==> config.mk <==
export PLATFORM = ihp-sg13g2
export DESIGN_NAME = link_frame_sequencer
export DESIGN_NICKNAME = d
export VERILOG_FILES = /design/src/rtl/link_frame_sequencer_pkg.sv /design/src/rtl/link_frame_sequencer_sym_valid_delay.sv /design/src/rtl/link_frame_sequencer.sv
export SDC_FILE = /design/constraint.sdc
export NUM_CORES = 1
export LEC_CHECK = 0
export BUFFER_PORTS_ARGS = -buffer_cell sg13g2_buf_2
export CAP_MARGIN = 25
export CORE_MARGIN = 20
export CORE_UTILIZATION = 42
export DETAILED_ROUTE_END_ITERATION = 16
export PLACE_DENSITY_LB_ADDON = 0.15
export SLEW_MARGIN = 40
export SYNTH_ARGS = -nofsm -noshare
export SYNTH_HDL_FRONTEND = slang
export SYNTH_HIERARCHICAL = 1
export SYNTH_SLANG_ARGS = --single-unit
export TNS_END_PERCENT = 10
==> constraint.sdc <==
create_clock -name clk -period 2.5 [get_ports clk]
set_input_delay 0.125 -clock clk [delete_from_list [all_inputs] [get_ports clk]]
set_output_delay 0.125 -clock clk [all_outputs]
set_load 0.01 [all_outputs]
==> src/rtl/link_frame_sequencer_pkg.sv <==
// Shared definitions for the coded-link frame sequencer.
// Holds the sequencer state encoding, default geometry of the link and a
// population-count helper used for bit-error reporting.
package link_pkg;

  typedef enum logic [1:0] {
    IDLE  = 2'd0,
    TX    = 2'd1,
    DRAIN = 2'd2,
    OUT   = 2'd3
  } state_t;

  localparam int DEF_FRAME_W  = 28;
  localparam int DEF_SYM_W    = 2;
  localparam int DEF_CHAN_LAT = 3;
  localparam int DEF_CNT_W    = 32;

  // Widest frame the popcount helper can handle; callers zero-extend into it.
  localparam int POP_MAX_W = 256;

  function automatic logic [8:0] popcount(input logic [POP_MAX_W-1:0] v);
    logic [8:0] cnt;
    cnt = 9'd0;
    for (int i = 0; i < POP_MAX_W; i++) begin
      cnt = cnt + 9'(v[i]);
    end
    return cnt;
  endfunction

endpackage

==> src/rtl/link_frame_sequencer_sym_valid_delay.sv <==
// Models the modulator/channel/demodulator latency for the symbol strobe.
// Ports:
//   clk - clock
//   clr - synchronous clear of every stage (flushes in-flight strobes)
//   d   - strobe in (symbol launched this cycle)
//   q   - strobe delayed by DEPTH cycles (symbol arriving this cycle)
module sym_valid_delay #(
  parameter int DEPTH = 3
) (
  input  logic clk,
  input  logic clr,
  input  logic d,
  output logic q
);

  logic [DEPTH-1:0] r_sh;

  // Shift register, stage 0 nearest the input
  always_ff @(posedge clk) begin
    if (clr) begin
      r_sh <= {DEPTH{1'b0}};
    end else begin
      r_sh <= (r_sh << 1) | DEPTH'(d);
    end
  end

  assign q = r_sh[DEPTH-1];

endmodule

==> src/rtl/link_frame_sequencer.sv <==
// Frame sequencer for the coded modem link.
// Accepts one frame (with optional error injection), serialises it into
// SYM_W-bit symbols, recaptures the demodulated symbols CHAN_LAT cycles
// later, and presents the rebuilt frame with its bit-error count.
// Ports:
//   clk, rst                 - clock, synchronous active-high reset
//   in_valid/in_ready/in_data - frame input handshake
//   err_en, err_mask         - injection control, sampled at acceptance
//   sym_o, sym_o_valid       - symbols to the modulator
//   sym_i                    - symbols from the demodulator
//   out_valid/out_ready/out_data, out_err_bits - received frame output
//   total_err_bits, frame_cnt, clear_stats     - cumulative statistics
module link_frame_sequencer
  import link_pkg::*;
#(
  parameter int FRAME_W  = DEF_FRAME_W,
  parameter int SYM_W    = DEF_SYM_W,
  parameter int CHAN_LAT = DEF_CHAN_LAT,
  parameter int CNT_W    = DEF_CNT_W,
  localparam int ERR_W   = $clog2(FRAME_W + 1)
) (
  input  logic               clk,
  input  logic               rst,
  input  logic               in_valid,
  output logic               in_ready,
  input  logic [FRAME_W-1:0] in_data,
  input  logic               err_en,
  input  logic [FRAME_W-1:0] err_mask,
  output logic [SYM_W-1:0]   sym_o,
  output logic               sym_o_valid,
  input  logic [SYM_W-1:0]   sym_i,
  output logic               out_valid,
  input  logic               out_ready,
  output logic [FRAME_W-1:0] out_data,
  output logic [ERR_W-1:0]   out_err_bits,
  output logic [CNT_W-1:0]   total_err_bits,
  output logic [15:0]        frame_cnt,
  input  logic               clear_stats
);

  localparam int NSYM  = FRAME_W / SYM_W;
  localparam int IDX_W = (NSYM > 1) ? $clog2(NSYM) : 1;
  localparam int SUM_W = CNT_W + 1;
  localparam logic [IDX_W-1:0] LAST_IDX = IDX_W'(NSYM - 1);

  state_t r_state;
  state_t w_state_nxt;

  logic               w_in_ready, w_accept, w_deliver;
  logic               w_last_tx, w_last_rx, w_cap_valid;
  logic [FRAME_W-1:0] w_tx_in, w_rx_full;
  logic [SUM_W-1:0]   w_sum;

  logic [FRAME_W-1:0] r_clean, r_tx_sh, r_rx, r_out_data;
  logic [IDX_W-1:0]   r_tx_idx, r_rx_idx;
  logic [SYM_W-1:0]   r_sym_o;
  logic               r_sym_o_valid, r_out_valid;
  logic [ERR_W-1:0]   r_out_err;
  logic [CNT_W-1:0]   r_total;
  logic [15:0]        r_frame_cnt;

  assign w_tx_in   = in_data ^ (err_en ? err_mask : {FRAME_W{1'b0}});
  // Received symbols enter at the top so symbol 0 ends up in the low bits.
  assign w_rx_full = {sym_i, r_rx[FRAME_W-1:SYM_W]};
  assign w_last_tx = (r_state == TX) && (r_tx_idx == LAST_IDX);
  assign w_last_rx = w_cap_valid && (r_rx_idx == LAST_IDX);
  assign w_sum     = {1'b0, r_total} + SUM_W'(r_out_err);

  sym_valid_delay #(.DEPTH(CHAN_LAT)) u_dly (
    .clk (clk),
    .clr (rst),
    .d   (r_sym_o_valid),
    .q   (w_cap_valid)
  );

  // State register
  always_ff @(posedge clk) begin
    if (rst) begin
      r_state <= IDLE;
    end else begin
      r_state <= w_state_nxt;
    end
  end

  // Next-state logic
  always_comb begin
    w_state_nxt = r_state;
    case (r_state)
      IDLE:    w_state_nxt = in_valid ? TX : IDLE;
      TX:      w_state_nxt = w_last_tx ? DRAIN : TX;
      DRAIN:   w_state_nxt = w_last_rx ? OUT : DRAIN;
      OUT: begin
        if (out_ready) begin
          w_state_nxt = in_valid ? TX : IDLE;
        end else begin
          w_state_nxt = OUT;
        end
      end
      default: w_state_nxt = IDLE;
    endcase
  end

  // Handshake decode; delivery and a new acceptance may share a cycle
  always_comb begin
    w_in_ready = (r_state == IDLE) || ((r_state == OUT) && out_ready);
    w_accept   = in_valid && w_in_ready;
    w_deliver  = (r_state == OUT) && out_ready;
  end

  // Transmit path: latch frame, shift out one symbol per cycle
  always_ff @(posedge clk) begin
    if (rst) begin
      r_clean       <= {FRAME_W{1'b0}};
      r_tx_sh       <= {FRAME_W{1'b0}};
      r_tx_idx      <= {IDX_W{1'b0}};
      r_sym_o       <= {SYM_W{1'b0}};
      r_sym_o_valid <= 1'b0;
    end else if (w_accept) begin
      r_clean       <= in_data;
      r_tx_sh       <= w_tx_in >> SYM_W;
      r_sym_o       <= w_tx_in[SYM_W-1:0];
      r_sym_o_valid <= 1'b1;
      r_tx_idx      <= {IDX_W{1'b0}};
    end else if (r_state == TX) begin
      if (w_last_tx) begin
        r_sym_o_valid <= 1'b0;
      end else begin
        r_sym_o  <= r_tx_sh[SYM_W-1:0];
        r_tx_sh  <= r_tx_sh >> SYM_W;
        r_tx_idx <= r_tx_idx + IDX_W'(1);
      end
    end
  end

  // Receive path: capture on the delayed strobe, publish on the last symbol
  always_ff @(posedge clk) begin
    if (rst) begin
      r_rx        <= {FRAME_W{1'b0}};
      r_rx_idx    <= {IDX_W{1'b0}};
      r_out_data  <= {FRAME_W{1'b0}};
      r_out_err   <= {ERR_W{1'b0}};
      r_out_valid <= 1'b0;
    end else begin
      if (w_cap_valid) begin
        r_rx     <= w_rx_full;
        r_rx_idx <= w_last_rx ? {IDX_W{1'b0}} : (r_rx_idx + IDX_W'(1));
      end
      if (w_last_rx) begin
        r_out_data <= w_rx_full;
        r_out_err  <= ERR_W'(popcount(POP_MAX_W'(r_clean ^ w_rx_full)));
      end
      r_out_valid <= (w_state_nxt == OUT);
    end
  end

  // Statistics: clear wins over a same-cycle delivery; error sum saturates
  always_ff @(posedge clk) begin
    if (rst || clear_stats) begin
      r_total     <= {CNT_W{1'b0}};
      r_frame_cnt <= 16'd0;
    end else if (w_deliver) begin
      r_frame_cnt <= r_frame_cnt + 16'd1;
      r_total     <= w_sum[CNT_W] ? {CNT_W{1'b1}} : w_sum[CNT_W-1:0];
    end
  end

  assign in_ready       = w_in_ready;
  assign sym_o          = r_sym_o;
  assign sym_o_valid    = r_sym_o_valid;
  assign out_valid      = r_out_valid;
  assign out_data       = r_out_data;
  assign out_err_bits   = r_out_err;
  assign total_err_bits = r_total;
  assign frame_cnt      = r_frame_cnt;

endmodule

==> ihp-sg13g2_excerpts/config.mk <==
# From ihp-sg13g2/config.mk (excerpt)
# The design's config.mk overrides what is set with ?=.
export DONT_USE_CELLS += \
sg13g2_lgcp_1 \
sg13g2_sighold \
sg13g2_slgcp_1 \
sg13g2_dfrbp_2
export MIN_ROUTING_LAYER    ?= Metal2
export MAX_ROUTING_LAYER    ?= Metal5
==> ihp-sg13g2_excerpts/tech.lef <==
# From ihp-sg13g2/lef/sg13g2_tech.lef (excerpt)
LAYER Metal1
  TYPE ROUTING ;
  DIRECTION HORIZONTAL ;
  PITCH 0.42 ;
  WIDTH 0.16 ;
END Metal1
LAYER Metal2
  TYPE ROUTING ;
  DIRECTION VERTICAL ;
  PITCH 0.48 ;
  WIDTH 0.20 ;
END Metal2
LAYER Metal3
  TYPE ROUTING ;
  DIRECTION HORIZONTAL ;
  PITCH 0.42 ;
  WIDTH 0.20 ;
END Metal3
LAYER Metal4
  TYPE ROUTING ;
  DIRECTION VERTICAL ;
  PITCH 0.48 ;
  WIDTH 0.20 ;
END Metal4
LAYER Metal5
  TYPE ROUTING ;
  DIRECTION HORIZONTAL ;
  PITCH 0.42 ;
  WIDTH 0.20 ;
END Metal5
# From ihp-sg13g2/lef/sg13g2_stdcell.lef (excerpt)
SITE CoreSite
  CLASS CORE ;
  SIZE 0.48 BY 3.78 ;
END CoreSite
==> ihp-sg13g2_excerpts/setRC.tcl <==
# From ihp-sg13g2/setRC.tcl (excerpt)
# Resistance in kohm and capacitance in pF, per um of wire. Final timing uses extracted values instead.
set_layer_rc -layer Metal2 -resistance 2.53519E-03 -capacitance 1.69121E-04
set_layer_rc -layer Metal3 -resistance 1.54329E-03 -capacitance 1.82832E-04
set_layer_rc -layer Metal4 -resistance 6.31424E-04 -capacitance 1.66454E-04
set_layer_rc -layer Metal5 -resistance 6.84051E-04 -capacitance 8.57431E-05
set_wire_rc -signal -resistance 2.07259E-03 -capacitance 1.73072E-04
set_wire_rc -clock -resistance 2.48603E-03 -capacitance 1.44812E-04
==> ihp-sg13g2_excerpts/cells.lib <==
/* Parts of the Liberty data used for synthesis and timing (excerpt, values as in the source).
   Cells: for some kinds of gate, the type with the most total area after synthesis of the first
   run. It also covers part of the worst setup path after layout of the first run. Delay tables are
   given for some arcs of that path, cut to the rows and columns near its slews and loads. Other
   cells, attributes and tables are omitted. */
/* ihp-sg13g2/lib/sg13g2_stdcell_typ_1p20V_25C.lib */
library (sg13g2_stdcell_typ_1p20V_25C) {
  delay_model : table_lookup;
  capacitive_load_unit (1,pf);
  leakage_power_unit : "1pW";
  time_unit : "1ns";
  voltage_unit : "1V";
  input_threshold_pct_fall : 50;
  input_threshold_pct_rise : 50;
  nom_temperature : 25;
  nom_voltage : 1.2;
  output_threshold_pct_fall : 50;
  output_threshold_pct_rise : 50;
  slew_lower_threshold_pct_fall : 20;
  slew_lower_threshold_pct_rise : 20;
  slew_upper_threshold_pct_fall : 80;
  slew_upper_threshold_pct_rise : 80;
  operating_conditions (sg13g2_stdcell_typ_1p20V_25C) {
    process : 1;
    temperature : 25;
    voltage : 1.2;
  }
  lu_table_template (TIMING_DELAY_7x7ds1) {
    variable_1 : input_net_transition;
    variable_2 : total_output_net_capacitance;
  }
  cell (sg13g2_a21oi_1) {
    area : 9.072;
    cell_leakage_power : 114.477;
    pin (Y) {
      direction : "output";
      function : "!((A1*A2)+B1)";
    }
    pin (A1) {
      direction : "input";
      capacitance : 0.00301392;
    }
    pin (A2) {
      direction : "input";
      capacitance : 0.00304949;
    }
    pin (B1) {
      direction : "input";
      capacitance : 0.00287829;
    }
  }
  cell (sg13g2_a21oi_2) {
    area : 14.5152;
    pin (Y) {
      direction : "output";
      function : "!((A1*A2)+B1)";
      timing () {
        related_pin : "A2";
        timing_sense : negative_unate;
        timing_type : combinational;
        cell_rise (TIMING_DELAY_7x7ds1) {
          index_1 ("0.0186, 0.0966, 0.174");
          index_2 ("0.001, 0.0468");
          values ( \
            "0.0509954, 0.185723", \
            "0.0785486, 0.218856", \
            "0.0945351, 0.246691" \
          );
        }
      }
    }
    pin (A1) {
      direction : "input";
      capacitance : 0.00581304;
    }
    pin (A2) {
      direction : "input";
      capacitance : 0.00608028;
    }
    pin (B1) {
      direction : "input";
      capacitance : 0.00564011;
    }
  }
  cell (sg13g2_and4_1) {
    area : 14.5152;
    pin (X) {
      direction : "output";
      function : "(A*B*C*D)";
      timing () {
        related_pin : "C";
        timing_sense : positive_unate;
        timing_type : combinational;
        cell_rise (TIMING_DELAY_7x7ds1) {
          index_1 ("0.174, 0.3294");
          index_2 ("0.001, 0.0234, 0.039");
          values ( \
            "0.185561, 0.270213, 0.315775", \
            "0.219531, 0.307341, 0.353256" \
          );
        }
      }
    }
    pin (A) {
      direction : "input";
      capacitance : 0.00236977;
    }
    pin (B) {
      direction : "input";
      capacitance : 0.00249579;
    }
    pin (C) {
      direction : "input";
      capacitance : 0.00249119;
    }
    pin (D) {
      direction : "input";
      capacitance : 0.00249915;
    }
  }
  cell (sg13g2_dfrbpq_1) {
    area : 48.9888;
    cell_leakage_power : 510.516;
    pin (Q) {
      direction : "output";
      function : "IQ";
    }
    pin (CLK) {
      direction : "input";
      capacitance : 0.00276968;
    }
    pin (D) {
      direction : "input";
      capacitance : 0.00141962;
    }
    pin (RESET_B) {
      direction : "input";
      capacitance : 0.00508666;
    }
    ff (IQ,IQN) {
      clear : "RESET_B'";
      clocked_on : "CLK";
      next_state : "D";
    }
  }
  cell (sg13g2_nand2_1) {
    area : 7.2576;
    cell_leakage_power : 81.2456;
    pin (Y) {
      direction : "output";
      function : "!(A*B)";
    }
    pin (A) {
      direction : "input";
      capacitance : 0.00288593;
    }
    pin (B) {
      direction : "input";
      capacitance : 0.00297812;
    }
  }
  cell (sg13g2_nand2_2) {
    area : 10.8864;
    pin (Y) {
      direction : "output";
      function : "!(A*B)";
      timing () {
        related_pin : "B";
        timing_sense : negative_unate;
        timing_type : combinational;
        cell_fall (TIMING_DELAY_7x7ds1) {
          index_1 ("0.0186, 0.0966, 0.174");
          index_2 ("0.001, 0.0468, 0.078");
          values ( \
            "0.0335398, 0.133185, 0.199677", \
            "0.0573555, 0.170153, 0.237361", \
            "0.0707263, 0.201703, 0.271956" \
          );
        }
      }
    }
    pin (A) {
      direction : "input";
      capacitance : 0.00559162;
    }
    pin (B) {
      direction : "input";
      capacitance : 0.00571313;
    }
  }
  cell (sg13g2_o21ai_1) {
    area : 9.072;
    pin (Y) {
      direction : "output";
      function : "!((A1+A2)*B1)";
      timing () {
        related_pin : "A2";
        timing_sense : negative_unate;
        timing_type : combinational;
        cell_rise (TIMING_DELAY_7x7ds1) {
          index_1 ("0.0186, 0.0966, 0.174");
          index_2 ("0.001, 0.0234, 0.039");
          values ( \
            "0.0584838, 0.216364, 0.323736", \
            "0.0878974, 0.251992, 0.359716", \
            "0.108542, 0.286795, 0.394957" \
          );
        }
      }
    }
    pin (A1) {
      direction : "input";
      capacitance : 0.00337155;
    }
    pin (A2) {
      direction : "input";
      capacitance : 0.0033406;
    }
    pin (B1) {
      direction : "input";
      capacitance : 0.00320963;
    }
  }
  cell (sg13g2_or4_1) {
    area : 14.5152;
    pin (X) {
      direction : "output";
      function : "(A+B+C+D)";
      timing () {
        related_pin : "A";
        timing_sense : positive_unate;
        timing_type : combinational;
        cell_fall (TIMING_DELAY_7x7ds1) {
          index_1 ("0.0186, 0.0966");
          index_2 ("0.001, 0.0234");
          values ( \
            "0.186325, 0.273292", \
            "0.21251, 0.299456" \
          );
        }
      }
    }
    pin (A) {
      direction : "input";
      capacitance : 0.00258785;
    }
    pin (B) {
      direction : "input";
      capacitance : 0.00249715;
    }
    pin (C) {
      direction : "input";
      capacitance : 0.00246439;
    }
    pin (D) {
      direction : "input";
      capacitance : 0.00238229;
    }
  }
}
Yosys cells after proc, flatten, opt, wreduce, memory -nomap -nowiden

Cells that the tools add are included.

Memories kept: 0
ROM bits: 0
Word-level logic and storage cells: 314
Flip-flop bits (word level): 180
Bits in writable memories: 0
Bits in latches: 0

Muxes and demuxes: 17
Reductions and logical operators: 13
Multipliers: 0
$add $sub $neg: 259
Bitwise logic cells: 4
Div/mod/pow operators: 0
Shift-type cells: 0
$lt $le $gt $ge: 0
Eq/ne operators: 7

Operators by type and width:

| operator                                       | count |
|---|---|
| adder 5 x 1 -> 5 bit (second input constant)   | 228 |
| adder 5 x 1 -> 5 bit                           | 23 |
| 2-to-1 mux 26 bit                              | 3 |
| bitwise XOR 28 bit                             | 2 |
| adder 32 x 5 -> 33 bit                         | 1 |
| 2-to-1 mux 32 bit                              | 1 |
| 2-to-1 mux 28 bit                              | 1 |
| adder 16 x 1 -> 16 bit (second input constant) | 1 |
| 2-to-1 mux 2 bit                               | 5 |
| adder 4 x 1 -> 4 bit (second input constant)   | 2 |
| == test 4 bit (second input constant)          | 2 |
| case mux 2 bit (4 select lines)                | 1 |
| == test 2 bit (second input constant)          | 3 |
| AND reduction 2 bit                            | 3 |
| adder 4 x 1 -> 5 bit                           | 1 |
| 2-to-1 mux 1 bit                               | 5 |
| adder 3 x 1 -> 4 bit                           | 1 |
| logical AND 1 bit                              | 4 |
| 2-to-1 mux 4 bit                               | 1 |
| nonzero test 2 bit                             | 2 |
| adder 2 x 1 -> 3 bit                           | 1 |
| bitwise OR 3 x 1 -> 3 bit                      | 1 |
| adder 1 x 1 -> 2 bit                           | 1 |
| == test 2 x 1 -> 1 bit (second input constant) | 1 |
| 5 further kinds                                | 6 |

Longest topological paths before layout

Gate-level depths: netlist of the first run.

Depth in word-level cells: 256
Mapped depth: 16
Gate-level depth less buffers: 13

Hierarchy

The synthesis of the first run kept the hierarchy.

Modules (own cells, without submodules):

| module               | times used | seq. area each (um^2) | area each (um^2) | cells an instance |
|---|---|---|---|---|
| link_frame_sequencer | 1          | 8573.0                | 18539.1          | 1231 |
| sym_valid_delay      | 1          | 147.0                 | 181.4            | 7 |

Worst setup path after synthesis of the first run

Ideal clock, no wire load.

Kind: flip-flop to flip-flop
Start point: reg r_out_err[0], in the netlist out_err_bits[0]
End point: reg r_total[26], in the netlist total_err_bits[26]
Path buffers: 4
Library setup time: 0.126 ns
Stages on the path, launching flop included: 17
Path slack: -0.008 ns
Arrival: 2.382 ns
Cell sequence: dfrbpq_1 -> a22oi_1 -> nor3_1 -> o21ai_1 -> a221oi_1 -> o21ai_1 -> nor4_2 -> and3_1 -> buf_2 -> nand4_1 -> nor4_2 -> and4_1 -> buf_2 -> nand4_1 -> buf_2 -> buf_4 -> a21oi_1

Word-level cells in the longest chain between the ends: 2

Ends and longest elaborated chain:

| element                  | line                        | text |
|---|---|---|
| start: declaration       | link_frame_sequencer.sv:58  | `logic [ERR_W-1:0] r_out_err;` |
| start signal: assignment | link_frame_sequencer.sv:141 | `r_out_err <= {ERR_W{1'b0}};` |
| start signal: assignment | link_frame_sequencer.sv:150 | `r_out_err <= ERR_W'(popcount(POP_MAX_W'(r_clean ^ w_rx_full)));` |
| adder 32 x 5 -> 33 bit   | link_frame_sequencer.sv:67  | `assign w_sum = {1'b0, r_total} + SUM_W'(r_out_err);` |
| 2-to-1 mux 32 bit        | link_frame_sequencer.sv:163 | `r_total <= w_sum[CNT_W] ? {CNT_W{1'b1}} : w_sum[CNT_W-1:0];` |
| end signal: assignment   | link_frame_sequencer.sv:159 | `r_total <= {CNT_W{1'b0}};` |
| end signal: assignment   | link_frame_sequencer.sv:163 |  |
| end: declaration         | link_frame_sequencer.sv:59  | `logic [CNT_W-1:0] r_total;` |

No other way between the ends.
A chain may end at the register's enable or synchronous reset.

Worst setup path after layout of the first run

Start point: reg r_clean[15]
End point: reg r_out_err[3], in the netlist out_err_bits[3]

Word-level cells in the longest chain between the ends: 242

Ends and longest elaborated chain:

| element                             | line                           | text |
|---|---|---|
| start: declaration                  | link_frame_sequencer.sv:54     | `logic [FRAME_W-1:0] r_clean, r_tx_sh, r_rx, r_out_data;` |
| start signal: assignment            | link_frame_sequencer.sv:113    | `r_clean <= {FRAME_W{1'b0}};` |
| start signal: assignment            | link_frame_sequencer.sv:119    | `r_clean <= in_data;` |
| bitwise XOR 28 bit                  | link_frame_sequencer.sv:150    |  |
| adder 5 x 1 -> 5 bit (241 in a row) | link_frame_sequencer_pkg.sv:25 | `cnt = cnt + 9'(v[i]);` |

No other way between the ends.

Cells and area after synthesis of the first run, for the excerpt's cell types

Instances and area:

| library cell     | count | area of all instances (um^2) |
|---|---|---|
| dfrbpq_1         | 178   | 8720.0 |
| nand2_1          | 273   | 1981.3 |
| a21oi_1          | 189   | 1714.6 |
| o21ai_1          | 32    | 290.3 |
| and4_1           | 11    | 159.7 |
| or4_1            | 4     | 58.1 |
| nand2_2          | 2     | 21.8 |
| a21oi_2          | 1     | 14.5 |
| other types (28) | 548   | 5760.3 |
| all cells        | 1238  | 18720.6 |

Worst setup path after layout of the first run, arc by arc

Extracted parasitics: loads include the wires, and delays are computed at the effective capacitance, not at the whole load.

Kind: flip-flop to flip-flop
Launch clock arrival: 0.3661 ns

Arcs:

| library cell | arc      | edge in and out | wire delay to the input (ns) | input slew (ns) | load capacitance (pF) | arc delay (ns) |
|---|---|---|---|---|---|---|
| dfrbpq_1     | CLK to Q | rise to rise    | 0.0000                       | 0.0324          | 0.0100                | 0.1891 |
| xnor2_1      | A to Y   | rise to rise    | 0.0001                       | 0.0500          | 0.0103                | 0.1208 |
| xnor2_1      | B to Y   | rise to rise    | 0.0001                       | 0.1133          | 0.0079                | 0.1261 |
| xnor2_1      | A to Y   | rise to rise    | 0.0001                       | 0.1038          | 0.0203                | 0.2020 |
| buf_1        | A to X   | rise to rise    | 0.0002                       | 0.2012          | 0.0133                | 0.1458 |
| xnor2_1      | A to Y   | rise to fall    | 0.0001                       | 0.0659          | 0.0181                | 0.1423 |
| o21ai_1      | A2 to Y  | fall to rise    | 0.0001                       | 0.1227          | 0.0154                | 0.2032 |
| and4_1       | C to X   | rise to rise    | 0.0002                       | 0.1878          | 0.0166                | 0.2476 |
| o21ai_1      | A1 to Y  | rise to fall    | 0.0002                       | 0.0915          | 0.0082                | 0.1044 |
| buf_2        | A to X   | fall to fall    | 0.0000                       | 0.0753          | 0.0116                | 0.1019 |
| a21oi_2      | A2 to Y  | fall to rise    | 0.0001                       | 0.0316          | 0.0141                | 0.0944 |
| or4_1        | B to X   | rise to rise    | 0.0002                       | 0.0844          | 0.0071                | 0.1203 |
| and4_1       | B to X   | rise to rise    | 0.0000                       | 0.0428          | 0.0112                | 0.1746 |
| buf_2        | A to X   | rise to rise    | 0.0002                       | 0.0685          | 0.0080                | 0.0908 |
| nand2_2      | B to Y   | rise to fall    | 0.0001                       | 0.0297          | 0.0079                | 0.0522 |
| and4_1       | A to X   | fall to fall    | 0.0001                       | 0.0418          | 0.0043                | 0.0827 |
| or4_1        | A to X   | fall to fall    | 0.0000                       | 0.0282          | 0.0020                | 0.1934 |

Arrival: 2.7596 ns
Data required time: 2.7426 ns
Path slack: -0.0169 ns

==> results list, run 1 <==
- Clock slew seen by the registers of the worst setup and hold paths: ~0.03 ns
- Detail Placement HPWL: 30.86 mm
- After the last flow step, the layout net total stands at 1811.
- In this run the deepest clock path goes through 3 buffers.
- The flow ran to the end, but the final reports show violations.
- Crit path max fanout: 5
- The most critical setup path has its startpoint at r_clean[15].
* Diodes inserted: 0
- Number of rows in the core area: 55
- The slowest stage of the critical path is the sg13g2_and4_1 cell.
- Across the run, the number of max-cap violations was 0.
* DR WL Metal3: 17.51 mm
- For this run, the number of Yosys warnings is 4.
- P_sw: 1.817 mW
- Net switching is between 20% and 30% of the power.
- From synthesis to final layout, the design area changed by 29.89%.
- Sequential-to-total area share from yosys stat: 46.58%
* Req. time, crit path: 2.74 ns
- Max stage delay on crit path: 0.25 ns
- For the worst-skew pair, the clock arrives at the later sink with an insertion delay of ~0.38 ns.
* Detailed-routing iteration count for the pre-antenna-repair pass: 4
- After floorplanning, the core was sized to cover between 40000 and 50000 um2.
- In the routed layout, each cell is associated on average with a via count of 5.386.
* Worst hold slack: 0.05885 ns
* Number of routed nets with antenna violations: 0
* Port Buffers: 149
* TritonCTS clock tree: built
* Share of layout cells above drive strength 1: 14.38%
- Per-cell routed wire length: 22.64 um
- Counting the buffers created by CTS gives 49.
* Horizontal extent of the die: 251.1 um
- The worst pin sits at a relative slew slack of 88.09%.
- In this run the power density over the cells is 340.8 nW/um2.
* Overall routing resource usage: 8.348%
- The final reports fail on max-fanout violations, negative setup slack.
* Buffer and inverter count on the worst path: 3
* Tapcells: 0
* Number of standard cells in the layout, taps in and fillers out: 1759
- Chip height: 251.1 um
- DR DRC count: 0
- Post-Synthesis Cell Area: 18720 um2
- STA classifies the critical path endpoint as a flip-flop.
* Flop and latch count out of synthesis: 178
* Instance count of the mapped netlist: 1238
- Post-synthesis cell type count: 36
- Initial antenna violation count: 0
- The layout has between 2000 and 2500 filler cells.
- Setup slack on the critical path of the routed design comes to -0.01694 ns.
* Flop pwr share: 47.8%
- Of the total power, combinational logic draws 17.6%.
- Summed over all layers, the global routing overflow is 0.
- Largest net degree at the start of global routing: 17
- Between clock sinks in the finished design, the worst skew comes to ~0.015 ns.
* Root buf cell: sg13g2_buf_8
- In this run the most critical hold path is launched from err_mask[16].
* Type of the most critical hold path: in2reg
* Period utilisation layout: 100.7%
- IO Count: 150
* Starting utilization of the core area: 42.73%
* Most Frequent Cell on Critical Path: sg13g2_xnor2_1
- Setup repair after global routing could not meet its margin everywhere.
- The final layout contains routed wiring with a total length of 39.83 mm.
* Number of max-fanout violations in the final report: 1
* Final estimated routing congestion in global placement: 0.5643
- Derived from the worst setup path, the maximum achievable clock frequency is between 0.3 and 0.4 GHz.
- Including well taps, the total number of placed cells is 1641.
- In the detailed route, the total length drawn on Metal4 is ~870 um.
* Least-Margin Pin Slew: 0.2986 ns
- Die footprint: 63060 um2
* Initial DRC Count: between 300 and 400
- # setup viols final: 1
- Across the VDD grid, the largest voltage drop is 10510 uV.
- CP delay by family, top: simple AND/OR/NAND/NOR gates
- Total vias in the final route: 9474
- Proportion of power drawn by the clock network: between 30% and 40%
- The worst setup path is launched from a flip-flop.
* Leakage power figure: 1334 nW
- The via count of the first global-routing pass was 9630.
- A synthesized cell averages 15.12 um2.
- Internal Pwr Total: 6.469 mW
* Clock sink count: 178
- Wire length the detailed router placed on Metal2: 21.46 mm
* Minimum clock period after layout: between 2 and 3 ns
- Arrival time at the worst endpoint: ~2.8 ns
- Cells along the critical path: xnor2_1, xnor2_1, xnor2_1, buf_1, xnor2_1, o21ai_1, and4_1, o21ai_1, buf_2, a21oi_2, or4_1, and4_1, buf_2, nand2_2, and4_1, or4_1
- The worst register-to-register path begins at r_clean[15].
* Start-to-end type of the worst setup path: reg2reg
- Global-route wire length before repair: 62.11 mm
- The number of pins exceeding their max-slew limit in the final report was 0.
- Setup TNS: -0.01694 ns
- The number of hold violations in the final report was 0.
- The H-tree was split into 5 levels.
==> Yosys cell counts <==
| cell type | number | area share [%] |
|---|---|---|
| sg13g2_nor4_1 | 4 | 0.23 |
| sg13g2_nand2_2 | 2 | 0.12 |
| sg13g2_a21o_2 | 2 | 0.16 |
| sg13g2_mux2_1 | 1 | 0.097 |
| sg13g2_and2_1 | 15 | 0.73 |
| sg13g2_nor4_2 | 4 | 0.47 |
| sg13g2_dfrbpq_1 | 178 | 47 |
| sg13g2_a22oi_1 | 11 | 0.64 |
| sg13g2_o21ai_1 | 32 | 1.6 |
| sg13g2_nor2_2 | 1 | 0.058 |
| sg13g2_or3_1 | 2 | 0.14 |
| sg13g2_buf_1 | 72 | 2.8 |
| sg13g2_or2_2 | 2 | 0.12 |
| sg13g2_nor2_1 | 88 | 3.4 |
| sg13g2_a21oi_2 | 1 | 0.078 |
| sg13g2_nor3_1 | 20 | 0.97 |
| sg13g2_a21o_1 | 12 | 0.81 |
| sg13g2_a21oi_1 | 189 | 9.2 |
| sg13g2_buf_2 | 3 | 0.15 |
| sg13g2_nor2b_1 | 7 | 0.34 |
| sg13g2_nand2b_1 | 29 | 1.4 |
| sg13g2_buf_4 | 5 | 0.39 |
| sg13g2_xor2_1 | 39 | 3.0 |
| sg13g2_a221oi_1 | 8 | 0.62 |
| sg13g2_nand3b_1 | 3 | 0.20 |
| sg13g2_or2_1 | 8 | 0.39 |
| sg13g2_and3_1 | 6 | 0.41 |
| sg13g2_xnor2_1 | 114 | 8.8 |
| sg13g2_nand2_1 | 273 | 11 |
| sg13g2_and3_2 | 1 | 0.068 |
| sg13g2_and4_1 | 11 | 0.85 |
| sg13g2_inv_1 | 20 | 0.58 |
| sg13g2_tiehi | 2 | 0.078 |
| sg13g2_nand4_1 | 34 | 2.0 |
| sg13g2_or4_1 | 4 | 0.31 |
| sg13g2_nand3_1 | 35 | 1.7 |
==> area by class of cell <==
cell class              instances  area (um2)  area share, %
multi-input cells             958        9330          38.37
tie cells                     178        1292          5.313
flip-flops and latches        178        8727          35.89
clock buffers                  49        1504          6.186
repair buffers                362        3279          13.48
inverters                      20       108.9         0.4477
clock inverters                14       76.20         0.3134
==> registers in the layout, indices dropped and copies added, names as in the netlist <==
name / flops
frame_cnt: 16
out_data: 28
out_err_bits: 5
out_valid: 1
r_clean: 28
r_rx: 26
r_rx_idx: 4
r_state: 2
r_tx_idx: 4
r_tx_sh: 26
sym_o: 2
sym_o_valid: 1
total_err_bits: 32
u_dly/r_sh: 3
==> what timing repair did <==
item / 4_1_cts / 5_1_grt
hold buffers: 32 / 0
gates resized for setup: 0 / 36
endpoints found under the setup margin: 2 / 35
setup buffers: 4 / 19
endpoints found under the hold margin: 35 / 0
pin swaps: 4 / 44
==> metal layers <==
layer,track usage (%),up-vias,part of all wire [%]
Metal5,0,-,0
Metal4,0.09052,0,2.2
Metal1,-,5144,-
Metal3,13.36,145,44
Metal2,20.71,4185,54
==> per-stage QoR <==
| stage | total power [mW] | util, % | worst slack, ns | cell area (um2) |
|---|---|---|---|---|
| 2_1_floorplan | 4.901 | - | 0.01570 | 20000 |
| 3_3_place_gp | 5.261 | 49.97 | 0.02495 | 21890 |
| 3_5_place_dp | 5.290 | 49.97 | -0.04883 | 21890 |
| 4_1_cts | 8.220 | 54.85 | 0.01094 | 24030 |
| 5_1_grt | 8.632 | 55.51 | -0.2025 | 24320 |
| 6_report | 8.287 | 55.51 | -0.01694 | 24320 |
==> worst paths after layout <==
check                           slack (ns)         endpoint  cells past startpoint
worst max register to register       -0.02  out_err_bits[3]                     16
worst min register to register        0.26    u_dly/r_sh[1]                      1
worst max-delay path                 -0.02  out_err_bits[3]                     16
worst min-delay path                  0.06      r_tx_sh[14]                      5
==> power groups by stage <==
stage | Sequential, mW | Combinational (mW) | Clock [mW]
after floorplan | 3.99 | 0.912 | 0
after global placement | 4.00 | 1.26 | 0
after detailed placement | 4.00 | 1.29 | 0
after CTS | 3.96 | 1.33 | 2.92
after global routing | 3.97 | 1.60 | 3.06
final | 3.96 | 1.46 | 2.87
==> layout by cell type (no fill, tap or decap), types with 28 or more instances in the layout <==
cell	Yosys	final
sg13g2_xnor2_1	114	114
sg13g2_o21ai_1	32	32
sg13g2_inv_1	20	34
sg13g2_a21oi_1	189	186
sg13g2_buf_1	72	156
sg13g2_dfrbpq_1	178	174
sg13g2_nand2_1	273	271
sg13g2_xor2_1	39	39
sg13g2_nand3_1	35	35
sg13g2_tiehi	2	178
sg13g2_nand4_1	34	34
sg13g2_nand2b_1	29	28
sg13g2_dlygate4sd3_1	0	32
sg13g2_buf_8	0	35
sg13g2_nor2_1	88	87
sg13g2_buf_2	3	169
==> worst min-delay path, stage by stage <==
cell and delay, ns:
sg13g2_buf_2 0.06, sg13g2_nand2_1 0.05, sg13g2_xnor2_1 0.06, sg13g2_a21oi_1 0.08, sg13g2_nor2_1 0.03
==> cells by family after synthesis <==
group	synth area share, %
AO/OA/AOI/OAI	13.01
AND/OR/NAND/NOR	24.46
flip-flops	46.58
other	0.07754
multiplexers	0.09692
XOR/XNOR	11.86
buffers and inverters	3.906
(Power assumes the default switching activity.)
==> inputs of run 2 (changes only) <==
--- a/config.mk
+++ b/config.mk
@@ -10,6 +10,7 @@
 export CORE_MARGIN = 20
 export CORE_UTILIZATION = 42
 export DETAILED_ROUTE_END_ITERATION = 16
+export MAX_ROUTING_LAYER = Metal4
 export PLACE_DENSITY_LB_ADDON = 0.15
 export SLEW_MARGIN = 40
 export SYNTH_ARGS = -nofsm -noshare
==> run 2 against run 1 <==
  * The flow still finishes with violations (max-fanout violations, negative setup slack)
  * Sequential power is essentially flat
  * Clock-buffer cell count stayed put
  * Combinational power is 3% lower
  * Final cell count down 0.11%
  * Sequential share of layout area about the same
  * Clock skew shrank 0.0043 ns
  * Worst setup slack better by 0.011 ns
  * Die area unchanged
  * Register-to-register slack is essentially flat
==> results list, run 2 (synthesis gave the netlist of run 1 again) <==
* Core box area: 43810 um2 (unchanged)
- Number of max-slew violations in the final report: 0 (unchanged)
- The number of endpoints failing setup at the final stage came to 1 (unchanged).
* Overall routing resource usage: 11.55% (+3.2 points)
* Tapcells: 0 (unchanged)
- Element type at the critical path start: flip-flop
- The clock skew is 0.01047 ns (-0.004288 ns).
* DR DRC count: 0 (unchanged)
* Commonest non-fill, non-tap cells in the layout: 272 x sg13g2_nand2_1, 185 x sg13g2_a21oi_1, 178 x sg13g2_tiehi, 174 x sg13g2_dfrbpq_1, 167 x sg13g2_buf_2
- Leaving out fill and tap cells, the most frequent cell in the layout is sg13g2_nand2_1.
- Filler cell count: 2478 (+0.12%)
* Failing checks: max-fanout violations, negative setup slack
* Unrepaired setup endpoints after global routing: yes
- The floorplan row count is 55 (unchanged).
* Residual overflow from global routing: 0 (unchanged)
- The final-stage net count came to 1809 (-0.11%).
- Minimum clock period after layout: 2.506 ns (-0.01121 ns)
- The number of hold violations in the final report was 0 (unchanged).
* Cell with the largest stage delay on the worst path: sg13g2_nand4_1
- The via count of the first global-routing pass was 9704 (+0.77%).
* Detailed-routing iteration count for the pre-antenna-repair pass: 5 (+1)
* Share of layout cells above drive strength 1: 14.29% (-0.097 points)
* Max stage delay on crit path: 0.21 ns (-0.04 ns)
- The maximum root-to-sink buffer count came to 3 (unchanged).
- Starting utilization of the core area: 42.73% (unchanged)
* Arrival time at the worst endpoint: 2.75 ns (about the same)
- The multi-input combinational cell area is 9337 um2 (about the same).
- Worst hold slack: 0.05660 ns (-0.002250 ns)
* Type of the most critical hold path: in2reg
- The largest fanout of any net on the critical path came to 4 (-1).
* Leakage power figure: 1335 nW (about the same)
* Per-cell routed wire length: 22.66 um (about the same)
- Final estimated routing congestion in global placement: 0.7060 (+25%)
- In this run the clock root is driven by a sg13g2_buf_8.
- The flip-flop count of the largest register after layout is 32 (unchanged).
* Source-to-sink clock delay at the later pin of the worst-skew pair: 0.37 ns (about the same)
* Number of instances in the placed design: 1641 (unchanged)
- Total vias in the final route: 9487 (+0.14%)
- Clock slew seen by the registers of the worst setup and hold paths: 0.03 ns (about the same)
- Peak supply drop: 10540 uV (+0.30%)
* Initial antenna violation count: 0 (unchanged)
* Die footprint: 63060 um2 (unchanged)
- The TritonCTS buffer count was 49 (unchanged).
- The clock sink total came to 178 (unchanged).
- The max capacitance violation total is 0 (unchanged).
- TritonCTS built the clock tree.
- Number of routed nets with antenna violations: 0 (unchanged)
* Chip height: 251.1 um (unchanged)
- Number of H-tree levels: 5 (unchanged)
* Sum of internal, switching and leakage power: 8.237 mW (-0.60%)
- The via-per-instance ratio is 5.400 (+0.25%).
- DR WL Metal3: 17.53 mm (+0.14%)
- The relative slew slack is 88.74% (+0.65 points).
* Wire length the detailed router placed on Metal2: 21.31 mm (-0.70%)
- Horizontal extent of the die: 251.1 um (unchanged)
- Post-detailed-routing wire length: 39.81 mm (about the same)
- Largest net degree at the start of global routing: 17 (unchanged)
- Walking the worst path, the cells encountered are xnor2_1, buf_2, a21o_1, a22oi_1, o21ai_1, nand4_1, buf_2, and4_1, o21ai_1, nand3_1, and4_1, nor4_2, buf_1, nand3_1, a221oi_1, or4_1.
- Period utilisation layout: 100.2% (-0.45 points)
- The max-fanout violation count came to 1 (unchanged).
- Port Buffers: 149 (unchanged)
* Global-route wire length before repair: 62.33 mm (+0.35%)
- Initial DRC Count: 369 (+5.1%)
- Worst setup slack after layout: -0.005729 ns (+0.01121 ns)
* Start-to-end type of the worst setup path: reg2reg
- The actual transition at the worst max-transition pin was 0.2822 ns (-0.01631 ns).
- Nature of the critical path endpoint: flip-flop
- Wire length on Metal4: 967 um (+12%)
- The worst setup timing slack at the placement stage is -0.04883 ns (unchanged).
- IO Count: 150 (unchanged)
- Detail Placement HPWL: 30.86 mm (unchanged)
- The area of all sequential standard cells is 8727 um2 (unchanged).
- The required time of the worst setup path is 2.75 ns (about the same).
* Number of standard cells in the layout, taps in and fillers out: 1757 (-0.11%)
* Diodes inserted: 0 (unchanged)
* Maximum clock rate: 0.3991 GHz (+0.45%)
- The relative area change from synthesis to final layout is 29.83% (about the same).
- The ratio of total power to cell area is 338.9 nW/um2 (-0.56%).
- The run finished, with violations left.
==> run 2: path summary, 6_finish.rpt <==
path                 start         endpoint  slack, ns  cells after the start
max reg2reg        r_rx[3]  out_err_bits[3]     -0.006                     16
min reg2reg  u_dly/r_sh[0]    u_dly/r_sh[1]       0.26                      1
min           err_mask[16]      r_tx_sh[14]       0.06                      5
max                r_rx[3]  out_err_bits[3]     -0.006                     16
==> run 2: timing repair <==
action,4_1_cts,5_1_grt
pin swaps,4,44
endpoints found under the setup margin,2,35
hold buffers,32,0
cloned,0,0
endpoints found under the hold margin,35,0
resized for setup,0,35
setup buffers,4,17
==> run 2: per-stage QoR <==
stage                     utilization (%)  instance area, um2    TNS, ns
final                               55.48               24310  -0.005729
after global routing                55.48               24310     -2.134
after CTS                           54.85               24030          0
after detailed placement            49.97               21890   -0.06076
after global placement              49.97               21890          0
after floorplan                         -               20000          0
==> run 2: power by group <==
part / internal (mW) / switching [mW]
logic: 0.582 / 0.823
registers: 3.94 / 0.0268
clock network: 1.92 / 0.951
==> run 2: layer usage <==
layer   vias up  global-route usage (%)  share of wire, %
Metal5        -                       -                 0
Metal4        0                 0.09052               2.4
Metal3      165                   13.39                44
Metal2     4175                   20.65                54
Metal1     5147                       -                 -
==> run 2: final cells by class <==
| class | count | share of cell area (%) |
|---|---|---|
| flip-flops and latches | 178 | 35.91 |
| clock buffers | 49 | 6.188 |
| multi-input cells | 958 | 38.41 |
| clock inverters | 14 | 0.3135 |
| inverters | 20 | 0.4479 |
| tie cells | 178 | 5.315 |
| repair buffers | 360 | 13.41 |
==> run 2: worst max-delay path: cells and delay by family (launching register included) <==
kind / cells / cell delay [ns]
xor gates and xnor gates: 1 / 0.13
and+or+nand+nor: 7 / 1.00
AOI/OAI and AO/OA: 5 / 0.71
DFF: 1 / 0.19
buffers and inverters: 3 / 0.37
==> inputs of run 3 (changes only) <==
--- a/config.mk
+++ b/config.mk
@@ -12,6 +12,7 @@
 export DETAILED_ROUTE_END_ITERATION = 16
 export MAX_ROUTING_LAYER = Metal4
 export PLACE_DENSITY_LB_ADDON = 0.15
+export SETUP_SLACK_MARGIN = 0.4
 export SLEW_MARGIN = 40
 export SYNTH_ARGS = -nofsm -noshare
 export SYNTH_HDL_FRONTEND = slang
==> run 3 against run 2 <==
  * The run ends with max-fanout violations unresolved
  * Clock-buffer cell count stayed put
  * Die area stayed put
  * Global-route usage up 0.44 points
==> results list, run 3 (synthesis gave the netlist of run 1 again) <==
- Outcome: finished, violations left
* Failing checks: max-fanout violations
* Peak supply drop: 10770 uV (+2.2%)
- The via-per-instance ratio came to 5.443 (+0.80%).
- Clock tree synthesis selected as its root buffer the cell sg13g2_buf_8.
- Max stage delay on crit path: 0.20 ns (about the same)
- Starting utilization of the core area: 42.73% (unchanged)
- Req. time, crit path: 2.75 ns (about the same)
- Port Buffers: 149 (unchanged)
- The area of placed instances is 21830 um2 (-0.27%).
* Slew HR: 88.55% (-0.20 points)
* Number of global-route vias before repair: 9847 (+1.5%)
- Skew final: 0.01491 ns (+0.004436 ns)
- Sw frac: 22.37% (+0.51 points)
* Worst setup slack after layout: 0.02959 ns (+0.03532 ns)
- Initial antenna violation count: 0 (unchanged)
- TritonCTS built the clock tree.
- The number of tap cells added at floorplan came to 0 (unchanged).
* Nature of the critical path endpoint: flip-flop
- Area of the multi-input gates: 9527 um2 (+2.0%)
* Total clock buffers created by CTS: 49 (unchanged)
* Flop pwr share: 47.2% (-0.9 points)
- Per-cell routed wire length: 23.60 um (+4.2%)
* Clock slew seen by the registers of the worst setup and hold paths: 0.03 ns (about the same)
* Unrepaired setup endpoints after global routing: yes
* Max-cap violations: 0 (unchanged)
- Start-to-end type of the worst setup path: reg2reg
- The total buffers and inverters traversed by the critical path came to 3 (unchanged).
* End point of the critical path: out_err_bits[3]
- The area of the die came to 63060 um2 (unchanged).
- The floorplan row count came to 55 (unchanged).
- The number of top-level pins was 150 (unchanged).
- Type of the most critical hold path: in2reg
* Element type at the critical path start: flip-flop
- The cell family contributing the most delay on the critical path is XOR/XNOR gates.
- The flip-flop count of the largest register after layout is 32 (unchanged).
* Detail Placement HPWL: 31.70 mm (+2.7%)
* Source-to-sink clock delay at the later pin of the worst-skew pair: 0.38 ns (about the same)
- The detailed-routing iteration count for the pre-antenna-repair pass is 6 (+1).
* Pre-CTS setup slack: -0.03953 ns (+0.009303 ns)
- Internal Pwr Total: 6.518 mW (+1.3%)
- The filler cell count in the final layout is 2421 (-2.3%).
- Synthesis-to-layout area growth: 32.71%
* Final estimated routing congestion in global placement: 0.7148 (+1.2%)
- The overall track demand over capacity in global routing came to 11.99% (+0.44 points).
* Core box area: 43810 um2 (unchanged)
* Maximum clock rate: 0.4048 GHz (+1.4%)
- Worst Reg2Reg Path Length in Cells: 16 (unchanged)
- The global-route wire length before repair is 64.29 mm (+3.1%).
* Worst flop-to-flop path endpoint: out_err_bits[3]
* Number of routed nets with antenna violations: 0 (unchanged)
- The total number of vias is 9672 (+2.0%).
- The ratio of total power to cell area came to 338.0 nW/um2 (-0.26%).
- Chip height: 251.1 um (unchanged)
* Initial DRC Count: 422 (+14%)
- Number of max-fanout violations in the final report: 1 (unchanged)
- Clock sink count: 178 (unchanged)
- Final std cell area, no fill: 24840 um2 (+2.2%)
- Deepest clock path buffer count: 3 (unchanged)
- Number of hold-slack violations in the final timing report: 0 (unchanged)
- Minimum clock period after layout: 2.470 ns (-0.03532 ns)
- The share of power burned in combinational logic came to 18.3% (+1.2 points).
* Crit path max fanout: 4 (unchanged)
- The actual transition at the worst max-transition pin is 0.2871 ns (+0.004900 ns).
- The count of inserted antenna diode cells is 0 (unchanged).
- The number of endpoints failing setup at the final stage was 0 (-1).
- The final-stage net count was 1829 (+1.1%).
- The number of cells on the critical path came to 16 (unchanged).
- The pin count of the biggest net entering global routing is 17 (unchanged).
- The slack of the worst reg-to-reg path is 0.03 ns (+0.04 ns).
* Period utilisation layout: 98.82% (-1.4 points)
- The fraction of final layout cells with drive strength greater than 1 came to 17.39% (+3.1 points).
* Horizontal extent of the die: 251.1 um (unchanged)
- The sum of negative setup slack is 0 ns (+0.005729 ns).
* Cell with the largest stage delay on the worst path: sg13g2_a221oi_1
- The reported net switching power came to 1.879 mW (+4.3%).
- The worst register-to-register path begins at r_rx[25].
- DR DRC count: 0 (unchanged)
* Leakage power figure: 1319 nW (-1.2%)
- Fin util: 56.71% (+1.2 points)
* Flip-flop and latch area: 8745 um2 (+0.21%)
- Number of max-slew violations in the final report: 0 (unchanged)
- The critical path goes through xor2_1, xnor2_1, xor2_1, xnor2_1, buf_1, buf_2, or2_1, a22oi_1, a221oi_1, buf_2, a21o_2, nand4_1, and4_1, o21ai_1, a221oi_1, or4_1.
* Proportion of power drawn by the clock network: 34.5% (-0.3 points)
- The data arrival time of the critical path was 2.72 ns (-0.03 ns).
* Sum of internal, switching and leakage power: 8.398 mW (+2.0%)
- Critical Path Source: r_rx[25]
* Most common cell after layout, fill and taps aside: sg13g2_nand2_1
- The total wirelength of the detailed-routed design was 41.94 mm (+5.4%).
- The maximum level of the CTS H-tree was 5 (unchanged).
- Residual overflow from global routing: 0 (unchanged)
* Commonest non-fill, non-tap cells in the layout: 268 x sg13g2_nand2_1, 178 x sg13g2_tiehi, 172 x sg13g2_buf_2, 168 x sg13g2_buf_1, 164 x sg13g2_dfrbpq_1
## run 3: changes by cell type in the layout (fill, tap and decap cells not counted), sizes merged
cell  previous run  this run
buf            377       397
## run 3: worst register-to-register path, stage by stage, from the launching register on
cell and delay (ns):
sg13g2_dfrbpq_2 0.19, sg13g2_xor2_1 0.15, sg13g2_xnor2_1 0.18, sg13g2_xor2_1 0.17
sg13g2_xnor2_1 0.13, sg13g2_buf_1 0.10, sg13g2_buf_2 0.09, sg13g2_or2_1 0.12
sg13g2_a22oi_1 0.11, sg13g2_a221oi_1 0.20, sg13g2_buf_2 0.14, sg13g2_a21o_2 0.08
sg13g2_nand4_1 0.14, sg13g2_and4_1 0.16, sg13g2_o21ai_1 0.12, sg13g2_a221oi_1 0.09
sg13g2_or4_1 0.19
## run 3: worst min-delay path by stage
stage / from / end / cells past startpoint
global placement: u_dly/r_sh[0] / u_dly/r_sh[1] / 1
floorplan: rst / u_dly/r_sh[0] / 1
finish: clear_stats / total_err_bits[22] / 3
global route: clear_stats / total_err_bits[22] / 3
detailed placement: u_dly/r_sh[0] / u_dly/r_sh[1] / 1
CTS: clear_stats / total_err_bits[22] / 3
## run 3: layout make-up
class,instances,area share (%)
Clock buffer,49,6.054
Clock inverter,14,0.3067
Inverter,20,0.4382
Multi-Input combinational cell,958,38.35
Sequential cell,178,35.20
Tie cell,178,5.200
Timing Repair Buffer,380,14.45
## run 3: metrics by stage
stage,hold slack [ns],instances
after floorplan,0.1778,1414
after global placement,0.2509,1628
after detailed placement,0.2478,1628
after CTS,0.004902,1758
after global routing,0.0009626,1777
final,0.03737,1777
## run 3: power by group through the flow
| stage | clock [mW] | sequential, mW | combinational [mW] |
|---|---|---|---|
| detailed placement | 0 | 4.00 | 1.28 |
| CTS | 2.96 | 3.96 | 1.43 |
| floorplan | 0 | 3.99 | 0.918 |
| global route | 3.09 | 3.97 | 1.68 |
| global placement | 0 | 4.00 | 1.25 |
| finish | 2.90 | 3.96 | 1.53 |
## run 3: timing repair
action	in CTS	in global routing
setup buffers	35	19
endpoints found under the setup margin	39	41
resized for setup	23	67
hold buffers	32	0
hold endpoints to repair	36	0
pin swaps	53	50
## run 3: per-layer routing
| layer | wire length, um | part of all wire, % | vias to the layer above | track usage, % |
|---|---|---|---|---|
| Metal3 | 18640 | 44 | 154 | 14.22 |
| Metal5 | 0 | 0 | - | - |
| Metal1 | - | - | 5185 | - |
| Metal4 | 745 | 1.8 | 0 | 0.04874 |
| Metal2 | 22560 | 54 | 4333 | 21.08 |
